`src/rtl/icache_pkg.sv`:
```
// ---------------------------------------------------------------------------
// icache_pkg
// Shared definitions for the instruction-cache fill controller:
//   - fill FSM state encoding
//   - NOP instruction returned whenever no valid word is delivered
//   - line geometry (words per line, byte-offset width)
//   - helpers that slice a byte address into line index and tag
// ---------------------------------------------------------------------------
package icache_pkg;

    typedef enum logic [1:0] {
        IDLE = 2'd0,
        REQ  = 2'd1,
        WAIT = 2'd2,
        DONE = 2'd3
    } fill_state_t;

    localparam logic [15:0] NOP_INSTR = 16'h0800;
    localparam int          WORDS     = 4;
    // byte-in-word (1 bit) plus word-in-line (2 bits)
    localparam int          OFFSET_W  = 3;

    // Line index of a byte address, right-justified in 16 bits.
    function automatic logic [15:0] line_index(input logic [15:0] addr, input int idx_w);
        return (addr >> OFFSET_W) & ((16'd1 << idx_w) - 16'd1);
    endfunction

    // Tag of a byte address, right-justified in 16 bits.
    function automatic logic [15:0] line_tag(input logic [15:0] addr, input int idx_w);
        return addr >> (OFFSET_W + idx_w);
    endfunction

endpackage

```
`src/rtl/icache_array.sv`:
```
// ---------------------------------------------------------------------------
// icache_array
// Flop-based storage for a direct-mapped cache: per-line valid bit, tag and
// WORDS x 16-bit data words. One combinational read port, one write port.
//
// Ports:
//   clk, rst       clock, asynchronous active-low reset
//   rd_idx/rd_word read line index / word within line
//   rd_valid       valid bit of the addressed line
//   rd_tag         stored tag of the addressed line
//   rd_data        addressed data word
//   wr_en          write wr_data into word wr_word of line wr_idx
//   valid_clr      clear valid of line wr_idx (start of a refill)
//   valid_set      set valid and write wr_tag for line wr_idx (refill done)
// ---------------------------------------------------------------------------
module icache_array
    import icache_pkg::*;
#(
    parameter int LINES = 16,
    parameter int IDXW  = 4,
    parameter int TAGW  = 9
) (
    input  logic            clk,
    input  logic            rst,
    input  logic [IDXW-1:0] rd_idx,
    input  logic [1:0]      rd_word,
    output logic            rd_valid,
    output logic [TAGW-1:0] rd_tag,
    output logic [15:0]     rd_data,
    input  logic            wr_en,
    input  logic [IDXW-1:0] wr_idx,
    input  logic [1:0]      wr_word,
    input  logic [15:0]     wr_data,
    input  logic            valid_clr,
    input  logic            valid_set,
    input  logic [TAGW-1:0] wr_tag
);

    logic [LINES-1:0] valid_r;
    logic [TAGW-1:0]  tag_r  [LINES];
    logic [15:0]      data_r [LINES*WORDS];

    // Valid bits and tags: cleared on reset, updated by the refill sequence.
    always_ff @(posedge clk or negedge rst) begin
        if (!rst) begin
            valid_r <= '0;
            for (int i = 0; i < LINES; i++) begin
                tag_r[i] <= '0;
            end
        end else begin
            if (valid_set) begin
                valid_r[wr_idx] <= 1'b1;
                tag_r[wr_idx]   <= wr_tag;
            end else if (valid_clr) begin
                valid_r[wr_idx] <= 1'b0;
            end
        end
    end

    // Data words: one word written per returned memory beat.
    always_ff @(posedge clk or negedge rst) begin
        if (!rst) begin
            for (int i = 0; i < LINES*WORDS; i++) begin
                data_r[i] <= 16'h0000;
            end
        end else begin
            if (wr_en) begin
                data_r[{wr_idx, wr_word}] <= wr_data;
            end
        end
    end

    assign rd_valid = valid_r[rd_idx];
    assign rd_tag   = tag_r[rd_idx];
    assign rd_data  = data_r[{rd_idx, rd_word}];

endmodule

```
`src/rtl/icache_fill_ctrl.sv`:
```
// ---------------------------------------------------------------------------
// icache_fill_ctrl
// Direct-mapped instruction cache between fetch and backing memory. Hits
// return the 16-bit word in the same cycle; misses stall fetch while the
// 4-word line is filled one single-beat read at a time.
//
// Ports:
//   clk, rst              clock, asynchronous active-low reset
//   fetch_req/fetch_addr  fetch request and byte address (PC)
//   flush                 redirect; drops delivery of a pending miss
//   fetch_instr           instruction word, NOP when fetch_valid=0
//   fetch_valid           fetch_instr valid for fetch_addr (IDLE hit only)
//   stall                 fetch must hold its PC
//   err                   misaligned fetch (fetch_addr[0]=1)
//   mem_rd/mem_addr       one-cycle read strobe and word-aligned address
//   mem_rvalid/mem_rdata  read data return (latency >= 1)
//   hit_cnt/miss_cnt      saturating statistics, only with ICACHE_STATS_EN
//
// Optional feature macro: ICACHE_STATS_EN
// ---------------------------------------------------------------------------
module icache_fill_ctrl
    import icache_pkg::*;
#(
    parameter int LINES = 16
) (
    input  logic        clk,
    input  logic        rst,
    input  logic        fetch_req,
    input  logic [15:0] fetch_addr,
    input  logic        flush,
    output logic [15:0] fetch_instr,
    output logic        fetch_valid,
    output logic        stall,
    output logic        err,
    output logic        mem_rd,
    output logic [15:0] mem_addr,
    input  logic        mem_rvalid,
    input  logic [15:0] mem_rdata
`ifdef ICACHE_STATS_EN
    ,
    output logic [15:0] hit_cnt,
    output logic [15:0] miss_cnt
`endif
);

    localparam int IDXW = $clog2(LINES);
    localparam int TAGW = 16 - OFFSET_W - IDXW;

    fill_state_t     state_r;
    fill_state_t     state_nxt_s;
    logic [1:0]      beat_r;
    logic [1:0]      beat_nxt_s;
    logic [15:0]     base_r;
    logic [15:0]     base_nxt_s;

    logic            req_s;
    logic            lookup_s;
    logic            hit_s;
    logic            miss_s;
    logic            wr_en_s;
    logic            valid_clr_s;
    logic            valid_set_s;

    logic [IDXW-1:0] fetch_idx_s;
    logic [TAGW-1:0] fetch_tag_s;
    logic [IDXW-1:0] fill_idx_s;
    logic [TAGW-1:0] fill_tag_s;
    logic            rd_valid_s;
    logic [TAGW-1:0] rd_tag_s;
    logic [15:0]     rd_data_s;

    assign fetch_idx_s = IDXW'(line_index(fetch_addr, IDXW));
    assign fetch_tag_s = TAGW'(line_tag(fetch_addr, IDXW));
    assign fill_idx_s  = IDXW'(line_index(base_r, IDXW));
    assign fill_tag_s  = TAGW'(line_tag(base_r, IDXW));

    icache_array #(
        .LINES (LINES),
        .IDXW  (IDXW),
        .TAGW  (TAGW)
    ) u_array (
        .clk       (clk),
        .rst       (rst),
        .rd_idx    (fetch_idx_s),
        .rd_word   (fetch_addr[2:1]),
        .rd_valid  (rd_valid_s),
        .rd_tag    (rd_tag_s),
        .rd_data   (rd_data_s),
        .wr_en     (wr_en_s),
        .wr_idx    (fill_idx_s),
        .wr_word   (beat_r),
        .wr_data   (mem_rdata),
        .valid_clr (valid_clr_s),
        .valid_set (valid_set_s),
        .wr_tag    (fill_tag_s)
    );

    // Lookup, fetch-side outputs, memory strobe and fill next-state.
    always_comb begin
        state_nxt_s = state_r;
        beat_nxt_s  = beat_r;
        base_nxt_s  = base_r;
        wr_en_s     = 1'b0;
        valid_clr_s = 1'b0;
        valid_set_s = 1'b0;
        mem_addr    = 16'h0000;

        // Requests are ignored while reset is held so every output sits at
        // its reset value regardless of what fetch is driving.
        req_s    = fetch_req & rst;
        // Flush wins over a lookup: no delivery and no fill start.
        lookup_s = (state_r == IDLE) & req_s & ~fetch_addr[0] & ~flush;
        hit_s    = lookup_s & rd_valid_s & (rd_tag_s == fetch_tag_s);
        miss_s   = lookup_s & ~hit_s;

        fetch_valid = hit_s;
        if (hit_s) begin
            fetch_instr = rd_data_s;
        end else begin
            fetch_instr = NOP_INSTR;
        end
        err    = req_s & fetch_addr[0];
        stall  = miss_s | (state_r != IDLE);
        mem_rd = (state_r == REQ);

        // A flush arriving mid-fill needs no state of its own: delivery only
        // ever happens through a fresh IDLE lookup of whatever PC fetch
        // presents after DONE, so the cancelled request is simply never seen.
        case (state_r)
            IDLE: begin
                if (miss_s) begin
                    base_nxt_s  = fetch_addr & ~16'h0007;
                    beat_nxt_s  = 2'd0;
                    state_nxt_s = REQ;
                end else begin
                    state_nxt_s = IDLE;
                end
            end
            REQ: begin
                mem_addr    = base_r + {13'd0, beat_r, 1'b0};
                state_nxt_s = WAIT;
            end
            WAIT: begin
                if (mem_rvalid) begin
                    wr_en_s     = 1'b1;
                    // Invalidate on the first beat so a half-written line
                    // can never produce a hit.
                    valid_clr_s = (beat_r == 2'd0);
                    if (beat_r == 2'd3) begin
                        valid_set_s = 1'b1;
                        state_nxt_s = DONE;
                    end else begin
                        beat_nxt_s  = beat_r + 2'd1;
                        state_nxt_s = REQ;
                    end
                end else begin
                    state_nxt_s = WAIT;
                end
            end
            DONE: begin
                state_nxt_s = IDLE;
            end
            default: begin
                state_nxt_s = IDLE;
            end
        endcase
    end

    // Fill FSM state, beat counter and latched line base address.
    always_ff @(posedge clk or negedge rst) begin
        if (!rst) begin
            state_r <= IDLE;
            beat_r  <= 2'd0;
            base_r  <= 16'h0000;
        end else begin
            state_r <= state_nxt_s;
            beat_r  <= beat_nxt_s;
            base_r  <= base_nxt_s;
        end
    end

`ifdef ICACHE_STATS_EN
    // Saturating hit / fill-start counters.
    always_ff @(posedge clk or negedge rst) begin
        if (!rst) begin
            hit_cnt  <= 16'h0000;
            miss_cnt <= 16'h0000;
        end else begin
            if (hit_s && (hit_cnt != 16'hFFFF)) begin
                hit_cnt <= hit_cnt + 16'd1;
            end
            if (miss_s && (miss_cnt != 16'hFFFF)) begin
                miss_cnt <= miss_cnt + 16'd1;
            end
        end
    end
`endif

endmodule
```
`config.mk`:
```
export PLATFORM = ihp-sg13g2
export DESIGN_NAME = icache_fill_ctrl
export DESIGN_NICKNAME = d
export VERILOG_FILES = /design/src/rtl/icache_pkg.sv /design/src/rtl/icache_array.sv /design/src/rtl/icache_fill_ctrl.sv
export SDC_FILE = /design/constraint.sdc
export NUM_CORES = 2
export LEC_CHECK = 0
export ABC_AREA = 1
export BUFFER_PORTS_ARGS = -buffer_cell sg13g2_buf_2
export CORE_AREA = 18 18 456 568
export CTS_BUF_LIST = sg13g2_buf_2 sg13g2_buf_4 sg13g2_buf_8
export DETAILED_ROUTE_END_ITERATION = 8
export DIE_AREA = 0 0 474 586
export GPL_TIMING_DRIVEN = 0
export PLACE_DENSITY = 0.7
export RECOVER_POWER = 50
export SLEW_MARGIN = 20
export SYNTH_ARGS = -nofsm -noshare
export SYNTH_HDL_FRONTEND = slang
export SYNTH_SLANG_ARGS = --single-unit
```
`constraint.sdc`:
```
create_clock -name clk -period 1.7 [get_ports clk]
set_input_delay 0 -clock clk [delete_from_list [all_inputs] [get_ports clk]]
set_output_delay 0 -clock clk [all_outputs]
set_load 0.02 [all_outputs]
```
==> impl_metrics.yaml <==
outcome:
  outcome: "finished, violations left"
  violations: "negative hold slack, max-fanout violations, negative setup slack"
sta:
  clock_skew_ns: 0.0216
  drv_fanout: 3
  setup_viol: 392
  hold_ws_ns: -0.0137
  fmax_mhz: 372
  hold_viol_final: 1
  min_period_ns: 2.69
  slew_headroom_pct: 73.6
  min_period_over_period_pct: 158
  fin_ws_ns: -0.989
  rsz0062_at_grt: "true"
  slew_violations: 0
  setup_tns_ns: -31.37
  worstMarginPinSlew_ns: 0.662
finish:
  nFillCells: 13000
  regArea_sq_um: 58900
  fin_nets: 8030
  final_common_cell: "nand2_1"
  multiInputGateArea_sq_um: 39800
  final_cell_mix: "1,560 x nand2_1, 1,411 x o21ai_1, 1,193 x dfrbpq_1, 635 x buf_1, 492 x buf_2"
  layout-drive-gt1-share_pct: 18.3
  syn_to_final_growth_pct: 19.4
  fin_cells: 8006
worst_setup_path:
  cp-startpoint: "fetch_addr[2]"
  crit_chain: "buf_1, inv_1, buf_1, buf_2, buf_1, buf_1, nand2_1, nand3_1, nand3b_1, a21oi_1, nor4_2, buf_2"
  worstPathArrival_ns: 2.69
  reg2reg_slack_ns: -0.70
  crit_path_max_incr_delay_ns: 0.40
  r2r-start: "u_array.tag_r[13]"
  timing.rr.end: "base_r[8]"
  endpoint_kind: "output pin"
  slowest_stage: "buf_1"
  path_common_cell: "buf_1"
  crit_fanout: 8
  crit_type: "in -> out"
  reg2regPathDepth: 24
  crit_required_ns: 1.70
  cp-start-kind: "primary input"
global_routing:
  grt_overflow: 0
  grtUsagemetal4_pct: 15.5
  gr-usage-metal2_pct: 43.1
  grt_antenna_before_repair: 2
  grt_pass1_vias: 58300
  grt_pass1_wl_um: 631000
  grt_busiest_layer: "Metal2"
  metal3_usage_pct: 30.3
  grt_use_total_pct: 22.0
  grt_max_degree: 17
power:
  power.density_nw_per_um2: 549
  total_power_mw: 70.2
  leakage_nw: 7880
  vdd_drop_max_v: 0.0365
synthesis:
  synth_warnings: 1
  synth.distinct_cells: 32
  avgSynthCellArea_sq_um: 15.9
  yosysTopAreaCellShare_pct: 54.9
  syn_nets: 6776
  synth_top_area_cell: "dfrbpq_1"
  synth_ff_type: "dfrbpq_1"
  synthCells: 6739
  synth_seq_area_share_pct: 54.9
  netlist_area_sq_um: 107000
  ys_ff_latch: 1201
  yosys-top-cells-area: "dfrbpq_1 55%, o21ai_1 12%, nand2_1 11%"
flow_run:
  cap_violations: 0
worst_hold_path:
  min_to: "base_r[12]"
  worstHoldStart: "flush"
  hp-class: "in -> reg"
  min_path_cells: 7
die:
  dieHeight_um: 586
  core_sq_um: 240000
  start_util_pct: 44.6
  dieWidth_um: 474
  num_tap_cells: 0
  row_count: 145
  io-pin-count: 73
  die-area_sq_um: 278000
cts:
  clock_sinks: 1201
  h-tree-depth: 5
  cts_buffers: 200
  cts-root-buf: "buf_8"
  cts_buffer_depth: 4
  clk_latency_ns: 0.50
  cts_tree: "built"
  clk_pin_slew_ns: 0.03
route:
  routed-wl-metal3_um: 178000
  drtIter0Drc: 12200
  vias_per_cell: 8.50
  drt-pass1-iter-count: 9
  drc: 0
  ant_nets: 0
  dr_wl_metal4_um: 130000
  vias: 68000
  drt-metal2-wl_um: 165000
  post_drt_wl_per_cell_um: 61.9
  wl_um: 495000
place:
  place_congestion: 0.711
  dp_cells: 7612
  hpwl_um: 383000
  port_buffers: 64
  dp_slack_ns: -3.08
synth_stat cells, types with 3 or more instances:
library cell,number
inv_1,345
nor2_1,95
buf_16,11
nor3_1,38
buf_4,102
nand3_1,265
a22oi_1,135
buf_2,342
nor2_2,8
nor3_2,3
a221oi_1,33
a21oi_1,497
nand3b_1,10
mux2_1,90
nor4_1,13
nand2b_1,197
o21ai_1,1411
nand2_1,1604
dfrbpq_1,1201
buf_8,19
a21o_1,29
nor2b_1,40
buf_1,219
nand2_2,22
power breakdown:
group | switching (mW) | internal (mW) | total, mW
sequential | 1.00 | 41.9 | 42.9
clock | 7.90 | 9.09 | 17.0
combinational | 7.00 | 3.30 | 10.3
cells by family after synthesis:
family / count (synthesis) / share of synthesized area [%]
and+or+nand+nor: 2297 / 16.7
AOI/OAI and AO/OA: 2106 / 18.3
xor gates and xnor gates: 2 / 0.0271
other: 1 / 0.00678
muxes: 90 / 1.52
DFF: 1201 / 54.9
buffers and inverters: 1042 / 8.45
per-layer routing:
layer / part of all wire (%) / up-vias
Metal5: 4.7 / -
Metal4: 26 / 2314
Metal3: 36 / 7968
Metal2: 33 / 31800
Metal1: - / 25900
how the worst max path moves through the flow:
| stage | endpoint | slack, ns | depth (start not counted) |
|---|---|---|---|
| 2_1_floorplan | beat_r[0] | 0.28 | 15 |
| 3_3_place_gp | u_array.data_r[566] | -13.97 | 1 |
| 3_5_place_dp | fetch_instr[8] | -3.08 | 18 |
| 4_1_cts | fetch_instr[10] | -0.69 | 15 |
| 5_1_grt | fetch_instr[7] | -0.92 | 13 |
| 6_report | fetch_instr[9] | -0.99 | 12 |
what timing repair did:
| action | in CTS | in global routing |
|---|---|---|
| hold buffers | 25 | 4 |
| hold endpoints to repair | 41 | 5 |
| setup buffers | 123 | 48 |
| setup endpoints to repair | 1187 | 1044 |
| resized for setup | 980 | 391 |
| pin swaps | 134 | 49 |
| gates cloned | 0 | 0 |
cell type report:
type / instances / share of cell area, %
Sequential cell: 1201 / 46.0
Tie cell: 1 / 0.00568
Multi-Input combinational cell: 4495 / 31.1
Antenna cell: 3 / 0.0128
Inverter: 349 / 1.54
Buffer: 690 / 7.03
Timing Repair Buffer: 1055 / 10.4
Clock buffer: 209 / 3.86
Clock inverter: 3 / 0.0184
flip-flops by register name (all words and copies together) (netlist names):
register,count
u_array.data_r,1024
u_array.tag_r,144
u_array.valid_r,16
base_r,13
beat_r,2
state_r,2
per-stage QoR:
| stage | cell area [sq um] | utilization, % |
|---|---|---|
| after floorplan | 107000 | - |
| after global routing | 128000 | 53.3 |
| after CTS | 126000 | 52.4 |
| after global placement | 108000 | 44.9 |
| final | 128000 | 53.3 |
| after detailed placement | 114000 | 47.3 |
worst max-delay path, delay by kind of cell:
kind | cells | cell delay [ns]
AND/OR/NAND/NOR | 4 | 1.02
buffers and inverters | 7 | 1.55
AO/OA/AOI/OAI | 1 | 0.12
No activity file was read; power rests on OpenSTA's default activity.
